Note: the PDK is modified. The flow below ran on ASAP7 with modified .lib files, in which the cells' delays, pin capacitances and power were randomly rescaled. The results are therefore not those of the original ASAP7. The other PDK files (.lef, .gds, wire RC) are unchanged.

==> config.mk <==
export PLATFORM = asap7
export DESIGN_NAME = mem_access_ctrl_flat
export DESIGN_NICKNAME = d
export VERILOG_FILES = /design/src/rtl/mem_access_ctrl_if.sv /design/src/rtl/mem_access_ctrl.sv /design/src/flat_wrapper.sv
export SDC_FILE = /design/constraint.sdc
export NUM_CORES = 1
export LEC_CHECK = 0
export BUFFER_PORTS_ARGS = -buffer_cell BUFx2_ASAP7_75t_R
export CELL_PAD_IN_SITES_DETAIL_PLACEMENT = 0
export CELL_PAD_IN_SITES_GLOBAL_PLACEMENT = 1
export CORE_ASPECT_RATIO = 1.75
export CORE_MARGIN = 1.5
export CORE_UTILIZATION = 53
export CORNER = WC
export DETAILED_ROUTE_END_ITERATION = 10
export PLACE_DENSITY = 0.88
export SLEW_MARGIN = 0
export SYNTH_ARGS = -nofsm -noshare
export SYNTH_HDL_FRONTEND = slang
export SYNTH_SLANG_ARGS = --single-unit
export WC_NLDM_LIB_FILES = /design/modified/asap7sc7p5t_AO_RVT_SS_nldm_211120.lib /design/modified/asap7sc7p5t_INVBUF_RVT_SS_nldm_220122.lib /design/modified/asap7sc7p5t_OA_RVT_SS_nldm_211120.lib /design/modified/asap7sc7p5t_SIMPLE_RVT_SS_nldm_211120.lib /design/modified/asap7sc7p5t_SEQ_RVT_SS_nldm_220123.lib
==> constraint.sdc <==
# times in ps, capacitances in fF
create_clock -name i_clock -period 670 [get_ports i_clock]
set_clock_uncertainty 10 [all_clocks]
set_input_delay 100.5 -clock i_clock [delete_from_list [all_inputs] [get_ports i_clock]]
set_output_delay 100.5 -clock i_clock [all_outputs]
set_load 5 [all_outputs]
==> src/rtl/mem_access_ctrl_if.sv <==
// Request/response bus between the upstream sequencing FSM and mem_access_ctrl.
// o_accessCount is present only when ACCESS_COUNT_EN is defined.
interface mem_access_ctrl_if;
  logic       i_operation;
  logic       i_select;
  logic [2:0] i_addr;
  logic [7:0] i_wdata;
  logic [7:0] o_rdata;
  logic       o_busy;
  logic       o_done;
`ifdef ACCESS_COUNT_EN
  logic [7:0] o_accessCount;
`endif

  modport master (
`ifdef ACCESS_COUNT_EN
    input  o_accessCount,
`endif
    output i_operation, i_select, i_addr, i_wdata,
    input  o_rdata, o_busy, o_done
  );

  modport slave (
`ifdef ACCESS_COUNT_EN
    output o_accessCount,
`endif
    input  i_operation, i_select, i_addr, i_wdata,
    output o_rdata, o_busy, o_done
  );
endinterface

==> src/rtl/mem_access_ctrl.sv <==
// Edge-triggered single-request access controller for an 8x8 register array.
// Optional completed-access counter on o_accessCount, enabled by ACCESS_COUNT_EN.
module mem_access_ctrl (
  input  logic               i_clock,
  input  logic               i_reset,
  mem_access_ctrl_if.slave   bus
);
  localparam int unsigned DATA_W = 8;
  localparam int unsigned ADDR_W = 3;
  localparam int unsigned DEPTH  = 8;

  typedef enum logic [1:0] {
    IDLE   = 2'b00,
    ACCESS = 2'b01,
    DONE   = 2'b10
  } state_t;

  state_t              state;
  state_t              state_nx;
  logic                sel_prev;
  logic                req_c;
  logic                capture_c;
  logic                access_c;
  logic                op_q;
  logic [ADDR_W-1:0]   addr_q;
  logic [DATA_W-1:0]   wdata_q;
  logic [DATA_W-1:0]   rdata_q;
  logic                busy_q;
  logic                done_q;
  logic [DATA_W-1:0]   mem [DEPTH];

  // Rising edge of the request level; the previous-select flop runs every cycle.
  assign req_c = bus.i_select & ~sel_prev;

  always_comb begin
    state_nx  = IDLE;
    capture_c = 1'b0;
    access_c  = 1'b0;
    case (state)
      IDLE: begin
        if (req_c) begin
          state_nx  = ACCESS;
          capture_c = 1'b1;
        end
      end
      ACCESS: begin
        access_c = 1'b1;
        state_nx = DONE;
      end
      DONE:    state_nx = IDLE;
      default: state_nx = IDLE;
    endcase
  end

  // busy/done are registered from the next state so they line up with the state register.
  always_ff @(posedge i_clock) begin
    if (i_reset) begin
      state    <= IDLE;
      sel_prev <= 1'b0;
      busy_q   <= 1'b0;
      done_q   <= 1'b0;
      op_q     <= 1'b0;
      addr_q   <= '0;
      wdata_q  <= '0;
      rdata_q  <= '0;
      for (int unsigned i = 0; i < DEPTH; i++) begin
        mem[ADDR_W'(i)] <= '0;
      end
    end else begin
      state    <= state_nx;
      sel_prev <= bus.i_select;
      busy_q   <= (state_nx != IDLE);
      done_q   <= (state_nx == DONE);
      if (capture_c) begin
        op_q    <= bus.i_operation;
        addr_q  <= bus.i_addr;
        wdata_q <= bus.i_wdata;
      end
      if (access_c) begin
        if (op_q) begin
          mem[addr_q] <= wdata_q;
        end else begin
          rdata_q <= mem[addr_q];
        end
      end
    end
  end

  assign bus.o_rdata = rdata_q;
  assign bus.o_busy  = busy_q;
  assign bus.o_done  = done_q;

`ifdef ACCESS_COUNT_EN
  logic [7:0] count_q;

  // Counts DONE cycles; wraps naturally at 8 bits.
  always_ff @(posedge i_clock) begin
    if (i_reset) begin
      count_q <= '0;
    end else if (state == DONE) begin
      count_q <= count_q + 8'd1;
    end
  end

  assign bus.o_accessCount = count_q;
`endif

endmodule

==> src/flat_wrapper.sv <==
// flat-port wrapper written by rule: the top's interface ports become plain ports
module mem_access_ctrl_flat 
  (i_clock, i_reset, bus_i_operation, bus_i_select, bus_i_addr, bus_i_wdata, bus_o_rdata, bus_o_busy, bus_o_done);
  mem_access_ctrl_if bus_i ();
  input  logic i_clock;
  input  logic i_reset;
  input wire logic [$bits(bus_i.i_operation)-1:0] bus_i_operation;
  input wire logic [$bits(bus_i.i_select)-1:0] bus_i_select;
  input wire logic [$bits(bus_i.i_addr)-1:0] bus_i_addr;
  input wire logic [$bits(bus_i.i_wdata)-1:0] bus_i_wdata;
  output wire logic [$bits(bus_i.o_rdata)-1:0] bus_o_rdata;
  output wire logic [$bits(bus_i.o_busy)-1:0] bus_o_busy;
  output wire logic [$bits(bus_i.o_done)-1:0] bus_o_done;
  assign bus_i.i_operation = bus_i_operation;
  assign bus_i.i_select = bus_i_select;
  assign bus_i.i_addr = bus_i_addr;
  assign bus_i.i_wdata = bus_i_wdata;
  assign bus_o_rdata = bus_i.o_rdata;
  assign bus_o_busy = bus_i.o_busy;
  assign bus_o_done = bus_i.o_done;
  mem_access_ctrl u_core (.i_clock(i_clock), .i_reset(i_reset), .bus(bus_i));
endmodule
==> asap7_excerpts/config.mk <==
# From asap7/config.mk (excerpt)
# The design's config.mk overrides what is set with ?=.
export DONT_USE_CELLS          = *x1p*_ASAP7* *xp*_ASAP7*
export DONT_USE_CELLS          += SDF* ICG*
export IO_PLACER_H             ?= M4
export IO_PLACER_V             ?= M5
export PLACE_DENSITY ?= 0.60
export MIN_ROUTING_LAYER       ?= M2
export MIN_CLK_ROUTING_LAYER   ?= M4
export MAX_ROUTING_LAYER       ?= M7
==> asap7_excerpts/tech.lef <==
# From asap7/lef/asap7_tech_1x_201209.lef (excerpt)
LAYER M1
  TYPE ROUTING ;
  DIRECTION VERTICAL ;
  PITCH 0.036 ;
  WIDTH 0.018 ;
END M1
LAYER M2
  TYPE ROUTING ;
  DIRECTION HORIZONTAL ;
  WIDTH 0.018 ;
  PITCH 0.045 0.036 ;
END M2
LAYER M3
  TYPE ROUTING ;
  DIRECTION VERTICAL ;
  PITCH 0.036 ;
  WIDTH 0.018 ;
END M3
LAYER M4
  TYPE ROUTING ;
  DIRECTION HORIZONTAL ;
  PITCH 0.048 ;
  WIDTH 0.024 ;
END M4
LAYER M5
  TYPE ROUTING ;
  DIRECTION VERTICAL ;
  PITCH 0.048 ;
  WIDTH 0.024 ;
END M5
LAYER M6
  TYPE ROUTING ;
  DIRECTION HORIZONTAL ;
  PITCH 0.064 ;
  WIDTH 0.032 ;
END M6
LAYER M7
  TYPE ROUTING ;
  DIRECTION VERTICAL ;
  PITCH 0.064 ;
  WIDTH 0.032 ;
  TYPE ROUTING ;
  DIRECTION VERTICAL ;
END M7
# From asap7/lef/asap7sc7p5t_28_R_1x_220121a.lef (excerpt)
SITE asap7sc7p5t
  CLASS CORE ;
  SIZE 0.054 BY 0.270 ;
END asap7sc7p5t
==> asap7_excerpts/setRC.tcl <==
# From asap7/setRC.tcl (excerpt)
# kohm/um and fF/um, for estimates until the routed wires are extracted.
set_layer_rc -layer M2 -resistance 4.62311E-02 -capacitance 1.84542E-01
set_layer_rc -layer M3 -resistance 3.63251E-02 -capacitance 1.53955E-01
set_layer_rc -layer M4 -resistance 2.03083E-02 -capacitance 1.89434E-01
set_layer_rc -layer M5 -resistance 1.93005E-02 -capacitance 1.71593E-01
set_layer_rc -layer M6 -resistance 1.18619E-02 -capacitance 1.76146E-01
set_layer_rc -layer M7 -resistance 1.25311E-02 -capacitance 1.47030E-01
set_wire_rc -signal -resistance 3.23151E-02 -capacitance 1.73323E-01
set_wire_rc -clock -resistance 5.13971E-02 -capacitance 1.44549E-01
==> asap7_excerpts/modified/cells.lib <==
/* Modified .lib (not the original ASAP7 values) */
/* Excerpt of the modified library that the flow read. Cells: for some kinds of gate, the type with
   the most instances after synthesis (run 1). Some cells of the worst setup path after synthesis
   (run 1) are included. Some of that path's arcs have their delay table, with only the index points
   near the path's slews and loads. Where several tables fit an arc's edges, the slowest sets its
   delay; tables that set no delay on this path are left out. The other tables are samples, cut to
   their first index points. All files have the units and conditions of the first. Everything else
   is left out. */
/* /design/modified/asap7sc7p5t_AO_RVT_SS_nldm_211120.lib (modified) */
library (asap7sc7p5t_AO_RVT_SS_nldm_211120) {
  delay_model : table_lookup;
  capacitive_load_unit (1,ff);
  leakage_power_unit : "1pW";
  time_unit : "1ps";
  voltage_unit : "1V";
  input_threshold_pct_fall : 50;
  input_threshold_pct_rise : 50;
  nom_voltage : 0.63;
  output_threshold_pct_fall : 50;
  output_threshold_pct_rise : 50;
  slew_lower_threshold_pct_fall : 10;
  slew_lower_threshold_pct_rise : 10;
  slew_upper_threshold_pct_fall : 90;
  slew_upper_threshold_pct_rise : 90;
  lu_table_template (delay_template_7x7_x1) {
    variable_1 : input_net_transition;
    variable_2 : total_output_net_capacitance;
  }
  cell (AO33x2_ASAP7_75t_R) {
    area : 0.1458;
    leakage_power () {
      value : 2493.65;
    }
    pin (Y) {
      direction : output;
      function : "(A1 * A2 * A3) + (B1 * B2 * B3)";
      timing () {
        related_pin : "A1";
        timing_sense : positive_unate;
        timing_type : combinational;
        cell_rise (delay_template_7x7_x1) {
          index_1 ("5, 10");
          index_2 ("1.44, 2.88");
          values ( \
            "35.6372, 41.5802", \
            "36.8556, 42.8511" \
          );
        }
      }
    }
    pin (A1) {
      direction : input;
      capacitance : 0.525732;
      rise_capacitance : 0.5227;
      fall_capacitance : 0.525732;
    }
    pin (A2) {
      direction : input;
      capacitance : 0.454335;
      rise_capacitance : 0.454335;
      fall_capacitance : 0.451;
    }
    pin (A3) {
      direction : input;
      capacitance : 0.493091;
      rise_capacitance : 0.493091;
      fall_capacitance : 0.488063;
    }
    pin (B1) {
      direction : input;
      capacitance : 0.563672;
      rise_capacitance : 0.563672;
      fall_capacitance : 0.563612;
    }
    pin (B2) {
      direction : input;
      capacitance : 0.497253;
      rise_capacitance : 0.497253;
      fall_capacitance : 0.491462;
    }
    pin (B3) {
      direction : input;
      capacitance : 0.521103;
      rise_capacitance : 0.521103;
      fall_capacitance : 0.514331;
    }
  }
}
/* /design/modified/asap7sc7p5t_INVBUF_RVT_SS_nldm_220122.lib (modified) */
library (asap7sc7p5t_INVBUF_RVT_SS_nldm_211120) {
  lu_table_template (delay_template_7x7_x1) {
    variable_1 : input_net_transition;
    variable_2 : total_output_net_capacitance;
  }
  cell (BUFx2_ASAP7_75t_R) {
    area : 0.0729;
    leakage_power () {
      value : 1659.59;
    }
    pin (Y) {
      direction : output;
      function : "A";
    }
    pin (A) {
      direction : input;
      capacitance : 0.531825;
      rise_capacitance : 0.531825;
      fall_capacitance : 0.531694;
    }
  }
  cell (BUFx3_ASAP7_75t_R) {
    area : 0.08748;
    pin (Y) {
      direction : output;
      function : "A";
      timing () {
        related_pin : "A";
        timing_sense : positive_unate;
        timing_type : combinational;
        cell_fall (delay_template_7x7_x1) {
          index_1 ("10, 20, 40");
          index_2 ("1.44, 2.88, 5.76");
          values ( \
            "23.2602, 26.2403, 31.2037", \
            "26.476, 29.4591, 34.4348", \
            "32.5945, 35.5549, 40.5493" \
          );
        }
      }
    }
    pin (A) {
      direction : input;
      capacitance : 0.617092;
      rise_capacitance : 0.617039;
      fall_capacitance : 0.617092;
    }
  }
  cell (INVx1_ASAP7_75t_R) {
    area : 0.04374;
    leakage_power () {
      value : 869.804;
    }
    pin (Y) {
      direction : output;
      function : "!A";
    }
    pin (A) {
      direction : input;
      capacitance : 0.711882;
      rise_capacitance : 0.711882;
      fall_capacitance : 0.711078;
    }
  }
  cell (INVx5_ASAP7_75t_R) {
    area : 0.10206;
    pin (Y) {
      direction : output;
      function : "!A";
      timing () {
        related_pin : "A";
        timing_sense : negative_unate;
        timing_type : combinational;
        cell_fall (delay_template_7x7_x1) {
          index_1 ("40, 80, 160");
          index_2 ("5.76, 11.52");
          values ( \
            "22.9613, 31.1505", \
            "30.9761, 42.6153", \
            "41.9941, 58.2556" \
          );
        }
      }
    }
    pin (A) {
      direction : input;
      capacitance : 3.31828;
      rise_capacitance : 3.31828;
      fall_capacitance : 3.31478;
    }
  }
}
/* /design/modified/asap7sc7p5t_OA_RVT_SS_nldm_211120.lib (modified) */
library (asap7sc7p5t_OA_RVT_SS_nldm_211120) {
  lu_table_template (delay_template_7x7_x1) {
    variable_1 : input_net_transition;
    variable_2 : total_output_net_capacitance;
  }
  power_lut_template (power_template_7x7_x1) {
    variable_1 : input_transition_time;
    variable_2 : total_output_net_capacitance;
  }
  cell (OA211x2_ASAP7_75t_R) {
    area : 0.11664;
    pin (Y) {
      direction : output;
      function : "(A1 * B * C) + (A2 * B * C)";
      timing () {
        related_pin : "B";
        timing_sense : positive_unate;
        timing_type : combinational;
        when : "(A1 * A2 * C)";
        cell_fall (delay_template_7x7_x1) {
          index_1 ("10, 20");
          index_2 ("1.44, 2.88");
          values ( \
            "61.4369, 68.4714", \
            "65.0558, 72.0874" \
          );
        }
      }
    }
    pin (A1) {
      direction : input;
      capacitance : 0.416317;
      rise_capacitance : 0.41405;
      fall_capacitance : 0.416317;
    }
    pin (A2) {
      direction : input;
      capacitance : 0.442891;
      rise_capacitance : 0.442891;
      fall_capacitance : 0.442477;
    }
    pin (B) {
      direction : input;
      capacitance : 0.335747;
      rise_capacitance : 0.335747;
      fall_capacitance : 0.33114;
    }
    pin (C) {
      direction : input;
      capacitance : 0.345144;
      rise_capacitance : 0.345144;
      fall_capacitance : 0.338807;
    }
  }
  cell (OAI21x1_ASAP7_75t_R) {
    area : 0.11664;
    leakage_power () {
      value : 1489.18;
    }
    pin (Y) {
      direction : output;
      function : "(!A1 * !A2) + (!B)";
      internal_power () {
        related_pin : "B";
        when : "(!A1 * A2)";
        rise_power (power_template_7x7_x1) {
          index_1 ("5, 10, 20");
          index_2 ("0.72, 1.44");
          values ( \
            "0.223869, 0.22667", \
            "0.21989, 0.222685", \
            "0.214524, 0.218289" \
          );
        }
      }
    }
    pin (A1) {
      direction : input;
      capacitance : 0.945981;
      rise_capacitance : 0.945981;
      fall_capacitance : 0.937002;
    }
    pin (A2) {
      direction : input;
      capacitance : 0.804418;
      rise_capacitance : 0.804418;
      fall_capacitance : 0.802699;
    }
    pin (B) {
      direction : input;
      capacitance : 1.07416;
      rise_capacitance : 1.07331;
      fall_capacitance : 1.07416;
    }
  }
}
/* /design/modified/asap7sc7p5t_SIMPLE_RVT_SS_nldm_211120.lib (modified) */
library (asap7sc7p5t_SIMPLE_RVT_SS_nldm_211120) {
  lu_table_template (delay_template_7x7_x1) {
    variable_1 : input_net_transition;
    variable_2 : total_output_net_capacitance;
  }
  power_lut_template (power_template_7x7_x1) {
    variable_1 : input_transition_time;
    variable_2 : total_output_net_capacitance;
  }
  cell (AND2x2_ASAP7_75t_R) {
    area : 0.08748;
    leakage_power () {
      value : 2755.32;
    }
    pin (Y) {
      direction : output;
      function : "(A * B)";
    }
    pin (A) {
      direction : input;
      capacitance : 0.563845;
      rise_capacitance : 0.563845;
      fall_capacitance : 0.550814;
    }
    pin (B) {
      direction : input;
      capacitance : 0.617889;
      rise_capacitance : 0.617259;
      fall_capacitance : 0.617889;
    }
  }
  cell (AND2x4_ASAP7_75t_R) {
    area : 0.1458;
    pin (Y) {
      direction : output;
      function : "(A * B)";
      timing () {
        related_pin : "B";
        timing_sense : positive_unate;
        timing_type : combinational;
        cell_fall (delay_template_7x7_x1) {
          index_1 ("20, 40, 80, 160");
          index_2 ("2.88, 5.76");
          values ( \
            "35.6613, 40.7455", \
            "43.4448, 48.394", \
            "55.3654, 60.7599", \
            "71.3995, 77.4388" \
          );
        }
      }
    }
    pin (A) {
      direction : input;
      capacitance : 1.20054;
      rise_capacitance : 1.20054;
      fall_capacitance : 1.17592;
    }
    pin (B) {
      direction : input;
      capacitance : 1.15274;
      rise_capacitance : 1.15206;
      fall_capacitance : 1.15274;
    }
  }
  cell (NAND2x1_ASAP7_75t_R) {
    area : 0.08748;
    leakage_power () {
      value : 1172.88;
    }
    pin (Y) {
      direction : output;
      function : "(!A) + (!B)";
      timing () {
        related_pin : "A";
        timing_sense : negative_unate;
        timing_type : combinational;
        cell_rise (delay_template_7x7_x1) {
          index_1 ("5, 10");
          index_2 ("0.72, 1.44");
          values ( \
            "16.7568, 22.0701", \
            "18.5974, 23.9564" \
          );
        }
      }
    }
    pin (A) {
      direction : input;
      capacitance : 1.29486;
      rise_capacitance : 1.29486;
      fall_capacitance : 1.24939;
    }
    pin (B) {
      direction : input;
      capacitance : 1.29422;
      rise_capacitance : 1.29409;
      fall_capacitance : 1.29422;
    }
  }
  cell (NOR2x1_ASAP7_75t_R) {
    area : 0.08748;
    leakage_power () {
      value : 1190.23;
    }
    pin (Y) {
      direction : output;
      function : "(!A * !B)";
      timing () {
        related_pin : "A";
        timing_sense : negative_unate;
        timing_type : combinational;
        cell_rise (delay_template_7x7_x1) {
          index_1 ("5, 10, 20");
          index_2 ("0.72, 1.44, 2.88");
          values ( \
            "9.06405, 12.0866, 18.0658", \
            "10.1249, 13.1699, 19.1736", \
            "11.9614, 15.0292, 21.0694" \
          );
        }
      }
    }
    pin (A) {
      direction : input;
      capacitance : 0.921401;
      rise_capacitance : 0.89483;
      fall_capacitance : 0.921401;
    }
    pin (B) {
      direction : input;
      capacitance : 0.936541;
      rise_capacitance : 0.936541;
      fall_capacitance : 0.934852;
    }
  }
  cell (OR3x1_ASAP7_75t_R) {
    area : 0.08748;
    leakage_power () {
      value : 1778.58;
    }
    pin (Y) {
      direction : output;
      function : "(A) + (B) + (C)";
      internal_power () {
        related_pin : "C";
        rise_power (power_template_7x7_x1) {
          index_1 ("5, 10");
          index_2 ("0.72, 1.44");
          values ( \
            "0.107885, 0.111754", \
            "0.105728, 0.109599" \
          );
        }
      }
    }
    pin (A) {
      direction : input;
      capacitance : 0.510736;
      rise_capacitance : 0.510736;
      fall_capacitance : 0.510048;
    }
    pin (B) {
      direction : input;
      capacitance : 0.47514;
      rise_capacitance : 0.469007;
      fall_capacitance : 0.47514;
    }
    pin (C) {
      direction : input;
      capacitance : 0.475624;
      rise_capacitance : 0.467316;
      fall_capacitance : 0.475624;
    }
  }
  cell (OR4x1_ASAP7_75t_R) {
    area : 0.10206;
    pin (Y) {
      direction : output;
      function : "(A) + (B) + (C) + (D)";
      timing () {
        related_pin : "C";
        timing_sense : positive_unate;
        timing_type : combinational;
        cell_fall (delay_template_7x7_x1) {
          index_1 ("20, 40, 80");
          index_2 ("0.72, 1.44");
          values ( \
            "45.7865, 50.7059", \
            "48.4831, 53.3986", \
            "53.48, 58.4766" \
          );
        }
      }
    }
    pin (A) {
      direction : input;
      capacitance : 0.515209;
      rise_capacitance : 0.515209;
      fall_capacitance : 0.512588;
    }
    pin (B) {
      direction : input;
      capacitance : 0.474188;
      rise_capacitance : 0.468237;
      fall_capacitance : 0.474188;
    }
    pin (C) {
      direction : input;
      capacitance : 0.470443;
      rise_capacitance : 0.463091;
      fall_capacitance : 0.470443;
    }
    pin (D) {
      direction : input;
      capacitance : 0.4882;
      rise_capacitance : 0.479221;
      fall_capacitance : 0.4882;
    }
  }
}
/* /design/modified/asap7sc7p5t_SEQ_RVT_SS_nldm_220123.lib (modified) */
library (asap7sc7p5t_SEQ_RVT_SS_nldm_220123) {
  lu_table_template (delay_template_7x7) {
    variable_1 : input_net_transition;
    variable_2 : total_output_net_capacitance;
  }
  power_lut_template (passive_power_template_7x1) {
    variable_1 : input_transition_time;
  }
  cell (DFFHQNx1_ASAP7_75t_R) {
    area : 0.2916;
    leakage_power () {
      value : 2707.49;
    }
    pin (QN) {
      direction : output;
      function : "IQN";
      timing () {
        related_pin : "CLK";
        timing_sense : non_unate;
        timing_type : rising_edge;
        cell_rise (delay_template_7x7) {
          index_1 ("5, 10");
          index_2 ("5.76, 11.52, 23.04");
          values ( \
            "88.1264, 118.526, 177.678", \
            "89.5696, 119.971, 179.124" \
          );
        }
      }
    }
    pin (CLK) {
      direction : input;
      capacitance : 0.410907;
      rise_capacitance : 0.410842;
      fall_capacitance : 0.410907;
      internal_power () {
        when : "(!D * !QN)";
        fall_power (passive_power_template_7x1) {
          index_1 ("5, 10, 20");
          values ( \
            "0.595719, 0.592943, 0.587535" \
          );
        }
      }
    }
    pin (D) {
      direction : input;
      capacitance : 0.482748;
      rise_capacitance : 0.482748;
      fall_capacitance : 0.477164;
    }
    ff (IQN,IQNN) {
      clocked_on : "CLK";
      next_state : "!D";
    }
  }
}
(results with the modified .lib)
# Use of the excerpt's cells after synthesis (run 1)
synth_cell_usage:
  columns: ["cell_type", "count", "total_area_um2"]
  rows:
  - ["DFFHQNx1", 88, 25.661]
  - ["OR3x1", 69, 6.036]
  - ["OAI21x1", 66, 7.698]
  - ["BUFx2", 47, 3.426]
  - ["NAND2x1", 46, 4.024]
  - ["OA211x2", 34, 3.966]
  - ["INVx1", 26, 1.137]
  - ["NOR2x1", 11, 0.962]
  - ["AND2x2", 8, 0.700]
  - ["OR4x1", 7, 0.714]
  - ["AO33x2", 6, 0.875]
  - ["BUFx3", 6, 0.525]
  - ["AND2x4", 1, 0.146]
  - ["INVx5", 1, 0.102]
  - ["types not in the excerpt (11)", 33, 3.324]
  - ["total", 449, 59.297]

# Slew, load and delay along the worst setup path after synthesis (run 1)
# No wires, ideal clock.
synth_path_start:
  kind: "reg-to-reg"
  launch_clk_at_ps: 0.0
synth_arcs:
  columns: ["cell_type", "arc", "edges", "input_transition_ps", "load_cap_fF", "cell_delay_ps"]
  rows:
  - ["DFFHQNx1", "CLK to QN", "rise to rise", 0.0, 6.11, 88.5]
  - ["INVx5", "A to Y", "rise to fall", 81.5, 11.12, 42.1]
  - ["AND2x4", "B to Y", "fall to fall", 45.4, 2.77, 44.9]
  - ["OA211x2", "B to Y", "fall to fall", 16.9, 0.47, 59.2]
  - ["OR4x1", "C to Y", "fall to fall", 22.1, 0.33, 43.4]
  - ["OA211x2", "B to Y", "fall to fall", 14.3, 0.62, 59.0]
  - ["BUFx3", "A to Y", "fall to fall", 22.9, 0.48, 25.4]
synth_path_end:
  t_arrival_ps: 362.4
  required_ps: 653.7
  path_slack_ps: 291.3

(results with the modified .lib)
==> impl_metrics.py, run 1 <==
metrics = {
    "route": {
        "drt-initial-drc-count": 126,
        "drtAntennaViolNets": 0,
        "vias": 3979,
        "viasPerCell": 7.38,
        "drc": 0,
        "wl_per_cell_um": 2.27,
        "drt-m2-wl_um": 417,
        "dr_wl_m4_um": 94,
        "dr_wl_m3_um": 688,
        "firstDrtPassIters": 4,
        "routed_wl_um": 1220,
    },
    "grt": {
        "grt_first_pass_wirelength_um": 1890,
        "overflow": 0,
        "grt_pass1_vias": 3634,
        "grt_max_degree": 40,
        "track_usage_pct": 8.06,
    },
    "sta": {
        "drv_slew": 0,
        "fmax_mhz": 2100,
        "setup_ws_ps": 193,
        "timing.final.crit_share_pct": 71.1,
        "final_hold_viol_count": 0,
        "rsz0062_at_grt": "false",
        "setup_viol": 0,
        "worst_slew_pin_slew_ps": 262,
        "slew_headroom_pct": 18.1,
        "timing.final.crit_period_ps": 477,
        "hold_ws_ps": 43.1,
        "setup_tns_ps": 0,
    },
    "placement": {
        "port-buffer-count": 24,
        "routabilityCongestion": 0.563,
        "place_worst_setup_slack_ps": 205,
        "dp_hpwl_um": 876,
    },
    "outcome": {
        "status": "complete, no violations",
    },
    "yosys": {
        "synthCells": 449,
        "synthTopCellsByArea": "DFFHQNx1 43%, OAI21x1 13%, OR3x1 10%",
        "synthesis.area_um2": 59.3,
        "synth_warnings": 1,
        "post-synth-top-count-cell": "DFFHQNx1",
        "synth_ff_type": "DFFHQNx1",
        "syn_area_per_cell_um2": 0.132,
        "yosysSeqAreaShare_pct": 43.3,
        "syn_nets": 464,
        "synth_common_cells": "88 x DFFHQNx1, 69 x OR3x1, 66 x OAI21x1",
        "async_flop_share_pct": 0,
        "synth_cell_type_count": 25,
        "ys_seq_elements": 88,
        "synth_top_area_share_pct": 43.3,
        "synth_top_area_cell": "DFFHQNx1",
    },
    "power_and_ir_drop": {
        "power.density_nw_per_um2": 4330,
        "p_leak_nw": 746,
        "peakVddDrop_mv": 1.13,
    },
    "floorplanning": {
        "die_y_um": 17.0,
        "fp.dieArea_um2": 187,
        "core.rowCount": 51,
        "fp.dieW_um": 11.0,
        "ios": 25,
        "core_area_um2": 109,
        "start_util_pct": 54.2,
    },
    "cells_and_area": {
        "syn_to_final_growth_pct": 4.18,
        "n_antenna_cell": 0,
        "n_fill_cell": 586,
        "layout-drive-gt1-share_pct": 25.9,
        "nets": 447,
    },
    "setup_path": {
        "cp-start-kind": "register",
        "critPathRequiredTime_ps": 734,
        "end_kind": "register",
        "critPathArrivalTime_ps": 541,
        "critical_path.max_fanout": 22,
        "criticalPathCategory": "register to register",
    },
    "job": {
        "drv_cap": 0,
    },
    "clock_network": {
        "hold_buffers": 0,
        "cts-buffers-inserted": 9,
        "cts_resized": 0,
        "cts_max_path_buffers": 2,
        "clk_pin_slew_ps": 33,
        "htree_levels": 3,
        "postCtsSetupRepairBufs": 0,
        "clock_sinks": 88,
        "cts_tree": "done",
        "worstSkewPairLatency_ps": 82,
        "cts_root_buf": "BUFx4",
    },
    "hold_path": {
        "hp-class": "input pin to register",
    },
}
[path summary, 6_finish.rpt]
check / start / end / slack, ps / cells after the start
setup reg to reg: u_core.addr_q[0] / u_core.bus.o_rdata[3] / 193 / 5
hold / removal: bus_i_select / u_core.sel_prev / 43 / 2
hold reg to reg: u_core.mem[4][0] / u_core.mem[4][0] / 63 / 2
setup / recovery: u_core.addr_q[0] / u_core.bus.o_rdata[3] / 193 / 5
[report_power, final]
group / leakage, nW / switching, mW / internal [mW]
clock: 27.3 / 0.0371 / 0.0306
combinational: 524 / 0.0145 / 0.0108
sequential: 195 / 0.00779 / 0.166
[flip-flops by register name, indices dropped and copies added (netlist names)]
| register | cells |
|---|---|
| u_core.addr_q | 3 |
| u_core.bus.o_busy | 1 |
| u_core.bus.o_done | 1 |
| u_core.bus.o_rdata | 8 |
| u_core.mem | 64 |
| u_core.op_q | 1 |
| u_core.sel_prev | 1 |
| u_core.state | 1 |
| u_core.wdata_q | 8 |
[layer usage]
metal  part of all wire [%]  GRT usage [%]
M4                      7.7           2.05
M5                      1.7           2.01
M6                        0              0
M7                        0              0
M3                       56           18.6
M2                       34           16.0
[final cells by class]
type	instances	area [um2]	share of cell area [%]
timing repair buffer	28	2.04	3.30
inverter	30	1.44	2.34
clock inverter	2	0.117	0.189
sequential	88	25.7	41.6
tap	102	2.97	4.81
multi-input combinational	275	27.8	45.1
clock buffer	14	1.69	2.74
[critical path, cell delays in order, from the launching register on]
cell,delay (ps)
DFFHQNx2,131
INVx2,95
AND2x2,65
OA211x2,61
OR4x1,44
OA211x2,60
[stage by stage]
stage	instance area [um2]	util [%]	std cells	total power [mW]
2_1_floorplan	59.3	-	449	0.204
3_3_place_gp	60.0	54.9	523	0.206
3_5_place_dp	60.0	54.9	523	0.206
4_1_cts	61.8	56.5	539	0.268
5_1_grt	61.8	56.5	539	0.272
6_report	61.8	56.5	539	0.268
[kinds of logic after synthesis]
family	after synthesis	synth area share [%]
AND/OR/NAND/NOR	159	23.9
AO/OA/AOI/OAI	116	23.0
flip-flops	88	43.3
buffers and inverters	86	9.79
[placed cells by master, fill, tap and decap left out]
cell type  instances
AND2x4             1
AO21x1             6
AOI21x1            2
NAND2x2            1
OA222x2            2
NAND2x1           46
DFFHQNx2           1
INVx4              1
BUFx8              4
DFFHQNx1          87
INVx2              4
INVx5              1
AND2x2             8
BUFx4              9
OAI21x1           66
NOR2x1            11
OR2x2             12
INVx1             26
OR3x1             69
AND3x1             2
BUFx2             29
AO33x2             6
OA211x2           34
OR5x1              2
OR4x1              7
No activity file was read; power rests on OpenSTA's default activity.
==> run 2, diff against run 1 <==
- CORE_UTILIZATION: 53 -> 44
- PLACE_DENSITY: 0.88 -> 0.78
- clock period: 670 -> 415 ps (I/O delays scaled with it)
(results with the modified .lib)
==> run 2 against run 1 <==
Effect of this change:
- critical path depth is the same
- combinational power grew 74%
- largest cell class unchanged
- critical path type unchanged
- hold slack lost 37 ps
- highest routed layer unchanged
==> impl_metrics.py, run 2 (synthesis results as in run 1) <==
metrics = {
    "outcome": {
        "status": "complete, no violations",
    },
    "clock_network": {
        "cts-buffers-inserted": 9,
        "clock_sinks": 88,
        "cts_root_buf": "BUFx4",
        "postCtsSetupRepairBufs": 0,
        "cts_resized": 0,
        "cts_tree": "done",
        "hold_buffers": 0,
        "clk_pin_slew_ps": 32,
        "worstSkewPairLatency_ps": 84,
        "cts_max_path_buffers": 2,
        "htree_levels": 3,
    },
    "sta": {
        "slew_headroom_pct": 36.3,
        "rsz0062_at_grt": "false",
        "setup_tns_ps": 0,
        "fmax_mhz": 2580,
        "timing.final.crit_period_ps": 387,
        "setup_ws_ps": 27.8,
        "timing.final.crit_share_pct": 93.3,
        "worst_slew_pin_slew_ps": 204,
        "drv_slew": 0,
        "final_hold_viol_count": 0,
        "setup_viol": 0,
        "hold_ws_ps": 5.75,
    },
    "floorplanning": {
        "die_y_um": 18.4,
        "core.rowCount": 56,
        "core_area_um2": 132,
        "ios": 25,
        "fp.dieW_um": 11.8,
        "fp.dieArea_um2": 216,
        "start_util_pct": 44.8,
    },
    "cells_and_area": {
        "largest_reg_flops": 64,
        "syn_to_final_growth_pct": 6.27,
        "seqCellArea_um2": 25.7,
        "most-common-layout-cells": "87 x DFFHQNx1, 69 x OR3x1, 66 x OAI21x1, 46 x NAND2x1, 34 x OA211x2",
        "stdcell_area_um2": 63.0,
        "layout.cells.non_filler": 555,
        "layout-drive-gt1-share_pct": 26.9,
        "top_register": "u_core.mem",
        "mostFrequentLayoutCell": "DFFHQNx1",
        "n_antenna_cell": 0,
        "utilization_pct": 47.6,
        "nets": 453,
        "n_fill_cell": 689,
        "multiInputGateArea_um2": 27.8,
    },
    "grt": {
        "grt_first_pass_wirelength_um": 1910,
        "grt_max_degree": 46,
        "overflow": 0,
        "grt_pass1_vias": 3619,
        "track_usage_pct": 7.03,
    },
    "placement": {
        "place_worst_setup_slack_ps": 35.9,
        "dp_hpwl_um": 896,
        "routabilityCongestion": 0.580,
        "place_inst": 539,
        "placed_cell_area_um2": 60.9,
        "port-buffer-count": 24,
    },
    "route": {
        "routed_wl_um": 1220,
        "firstDrtPassIters": 4,
        "viasPerCell": 6.88,
        "drtAntennaViolNets": 0,
        "wl_per_cell_um": 2.19,
        "vias": 3820,
        "drt-initial-drc-count": 144,
        "drc": 0,
    },
    "power_and_ir_drop": {
        "p_leak_nw": 765,
        "peakVddDrop_mv": 1.90,
        "power_uw": 449,
        "power.density_nw_per_um2": 7120,
    },
    "setup_path": {
        "end_kind": "register",
        "critPathRequiredTime_ps": 481,
        "critical_path.max_fanout": 10,
        "cp-start-kind": "register",
        "worst_path_largest_cell_delay_ps": 118,
        "criticalPathCategory": "register to register",
        "critPathArrivalTime_ps": 454,
        "cp_slowest_cell": "DFFHQNx1",
        "cpMostUsedCell": "OA211x2",
        "worstPathCellList": "INVx4 > AND2x2 > OA211x2 > OR4x1 > OA211x2",
    },
    "job": {
        "drv_cap": 0,
    },
    "hold_path": {
        "hp-class": "input pin to register",
    },
}
==> run 2: cell types whose count changed in the layout (fill, tap and decap cells not counted), sizes merged <==
| cell | previous run | this run |
|---|---|---|
| BUF | 42 | 48 |
==> run 2: final timing paths <==
path | from | to | slack [ps] | cells past startpoint
worst max register to register | u_core.addr_q[2] | u_core.bus.o_rdata[1] | 28 | 5
worst min register to register | u_core.mem[4][0] | u_core.mem[4][0] | 63 | 2
worst max-delay path | u_core.addr_q[2] | u_core.bus.o_rdata[1] | 28 | 5
worst min-delay path | bus_i_select | u_core.sel_prev | 6 | 2
==> run 2: cell type report <==
| cell class | count | area share (%) |
|---|---|---|
| clock buffers | 14 | 3.19 |
| clock inverters | 2 | 0.208 |
| inverters | 30 | 2.29 |
| multi-input cells | 275 | 44.2 |
| flip-flops and latches | 88 | 40.7 |
| well taps | 112 | 5.18 |
| repair buffers | 34 | 4.21 |
==> run 2: worst max-delay path, delay by kind of cell (launching register included) <==
family / cells / cell delay [ps]
compound gates: 2 / 121
flops: 1 / 118
simple gates: 2 / 94
buf+inv: 1 / 38
==> run 2: metal layers <==
metal / GRT usage (%) / wire length, um / vias to the layer above
M4: 1.68 / 70 / 19
M6: 0 / 0 / 0
M5: 1.88 / 22 / 0
M1: - / - / 1507
M3: 15.3 / 657 / 165
M7: 0 / 0 / -
M2: 15.1 / 466 / 2129
==> run 2: power breakdown <==
part	switching, mW	internal (mW)	leakage, nW
Clock	0.0631	0.0629	35.2
Combinational	0.0260	0.0183	536
Sequential	0.00974	0.268	195
Total	0.0988	0.349	765
==> run 3, diff against run 2 <==
- PLACE_DENSITY: 0.78 -> unset
- PLACE_DENSITY_LB_ADDON: unset -> 0.1
- REMOVE_ABC_BUFFERS: unset -> 1
(results with the modified .lib)
==> run 3 against run 2 <==
Effect of this change:
- count of clock-buffer cells in the layout fell by 2
- sequential power about the same
- combinational power is 3% higher
- global-route usage grew 0.54 points
- sequential cell count did not move
- cell count up 0.18%
==> impl_metrics.py, run 3 (synthesis results as in run 1) <==
metrics = {
    "route": {
        "drt-initial-drc-count": 148,
        "firstDrtPassIters": 3,
        "drtAntennaViolNets": 0,
        "vias": 3916,
        "routed_wl_um": 1350,
        "viasPerCell": 7.04,
        "drc": 0,
        "wl_per_cell_um": 2.43,
    },
    "clock_network": {
        "cts_tree": "done",
        "hold_buffers": 0,
        "cts_root_buf": "BUFx4",
        "worstSkewPairLatency_ps": 83,
        "cts-buffers-inserted": 9,
        "clock_sinks": 88,
        "clk_pin_slew_ps": 37,
        "cts_max_path_buffers": 2,
        "htree_levels": 3,
        "cts_resized": 0,
        "postCtsSetupRepairBufs": 0,
    },
    "outcome": {
        "status": "complete, no violations",
    },
    "grt": {
        "track_usage_pct": 7.57,
        "grt_first_pass_wirelength_um": 2010,
        "grt_pass1_vias": 3603,
        "overflow": 0,
        "grt_max_degree": 33,
    },
    "setup_path": {
        "cp_slowest_cell": "DFFHQNx1",
        "critical_path.max_fanout": 13,
        "cpMostUsedCell": "OA211x2",
        "critPathBufInv": 1,
        "cp-start-kind": "register",
        "worst_path_largest_cell_delay_ps": 87,
        "cp-startpoint": "u_core.addr_q[1]",
        "rrSetupSlack_ps": 15,
        "ff2ff_path_depth": 5,
        "criticalPathCategory": "register to register",
        "critPathRequiredTime_ps": 482,
        "end_kind": "register",
        "reg2reg_from": "u_core.addr_q[1]",
        "crit_family": "compound AO/OA/AOI/OAI gates",
        "critPathArrivalTime_ps": 467,
        "r2r_end": "u_core.bus.o_rdata[1]",
        "worstPathCellList": "BUFx2 > AND2x2 > OA211x2 > OR4x1 > OA211x2",
    },
    "cells_and_area": {
        "seqCellArea_um2": 25.7,
        "layout-drive-gt1-share_pct": 27.0,
        "stdcell_area_um2": 63.0,
        "nets": 454,
        "top_register": "u_core.mem",
        "n_antenna_cell": 0,
        "most-common-layout-cells": "87 x DFFHQNx1, 69 x OR3x1, 66 x OAI21x1, 46 x NAND2x1, 34 x OA211x2",
        "n_fill_cell": 684,
        "largest_reg_flops": 64,
        "mostFrequentLayoutCell": "DFFHQNx1",
        "syn_to_final_growth_pct": 6.29,
        "multiInputGateArea_um2": 27.8,
    },
    "sta": {
        "worst_slew_pin_slew_ps": 164,
        "setup_ws_ps": 15.4,
        "slew_headroom_pct": 48.7,
        "drv_slew": 0,
        "fmax_mhz": 2500,
        "rsz0062_at_grt": "false",
        "setup_viol": 0,
        "timing.final.crit_period_ps": 400,
        "timing.final.crit_share_pct": 96.3,
        "final_hold_viol_count": 0,
    },
    "floorplanning": {
        "fp.dieW_um": 11.8,
        "start_util_pct": 44.8,
        "core.rowCount": 56,
        "ios": 25,
        "core_area_um2": 132,
        "die_y_um": 18.4,
        "fp.dieArea_um2": 216,
    },
    "placement": {
        "place_worst_setup_slack_ps": 24.0,
        "placed_cell_area_um2": 61.0,
        "routabilityCongestion": 0.540,
        "dp_hpwl_um": 941,
        "port-buffer-count": 24,
    },
    "hold_path": {
        "hold_start": "bus_i_wdata[0]",
        "hp-class": "input pin to register",
        "holdPathStages": 2,
        "whs_endpoint": "u_core.wdata_q[0]",
    },
    "power_and_ir_drop": {
        "p_leak_nw": 767,
        "power_uw": 444,
        "peakVddDrop_mv": 1.59,
        "power.density_nw_per_um2": 7040,
    },
    "job": {
        "drv_cap": 0,
    },
}
## run 3: worst max-delay path by stage
stage	cells after the start	slack, ps	to
floorplan	5	-155	u_core.bus.o_rdata[0]
global placement	5	27	u_core.bus.o_rdata[7]
detailed placement	5	24	u_core.bus.o_rdata[7]
CTS	5	15	u_core.bus.o_rdata[1]
global route	5	8	u_core.bus.o_rdata[1]
finish	5	15	u_core.bus.o_rdata[1]
## run 3: routing by layer
metal | wire, um | track usage [%] | part of all wire, % | vias to the layer above
M5 | 25 | 1.79 | 1.9 | 0
M1 | - | - | - | 1509
M3 | 747 | 16.8 | 55 | 158
M4 | 67 | 1.80 | 5.0 | 28
M6 | 0 | 0 | 0 | 0
M2 | 510 | 16.0 | 38 | 2221
M7 | 0 | 0 | 0 | -
## run 3: stage by stage
| stage | hold WS (ps) | util, % | std cells | setup TNS [ps] |
|---|---|---|---|---|
| after floorplan | 47.5 | - | 393 | -4304 |
| after global routing | 16.7 | 47.7 | 556 | 0 |
| after detailed placement | 62.8 | 46.1 | 539 | 0 |
| final | 21.7 | 47.7 | 556 | 0 |
| after CTS | 0.530 | 47.6 | 555 | 0 |
| after global placement | 62.6 | 46.1 | 539 | 0 |
## run 3: cell type report
type                            instances  share of cell area, %
Tap cell                              112                   5.18
Inverter                               30                   2.29
Multi-Input combinational cell        275                   44.2
Clock buffer                           12                   2.59
Clock inverter                          4                  0.486
Sequential cell                        88                   40.7
Timing Repair Buffer                   35                   4.56
## run 3: power breakdown
part | switching (mW) | internal [mW]
logic | 0.0270 | 0.0186
clock network | 0.0676 | 0.0532
registers | 0.00914 | 0.268
total | 0.104 | 0.339
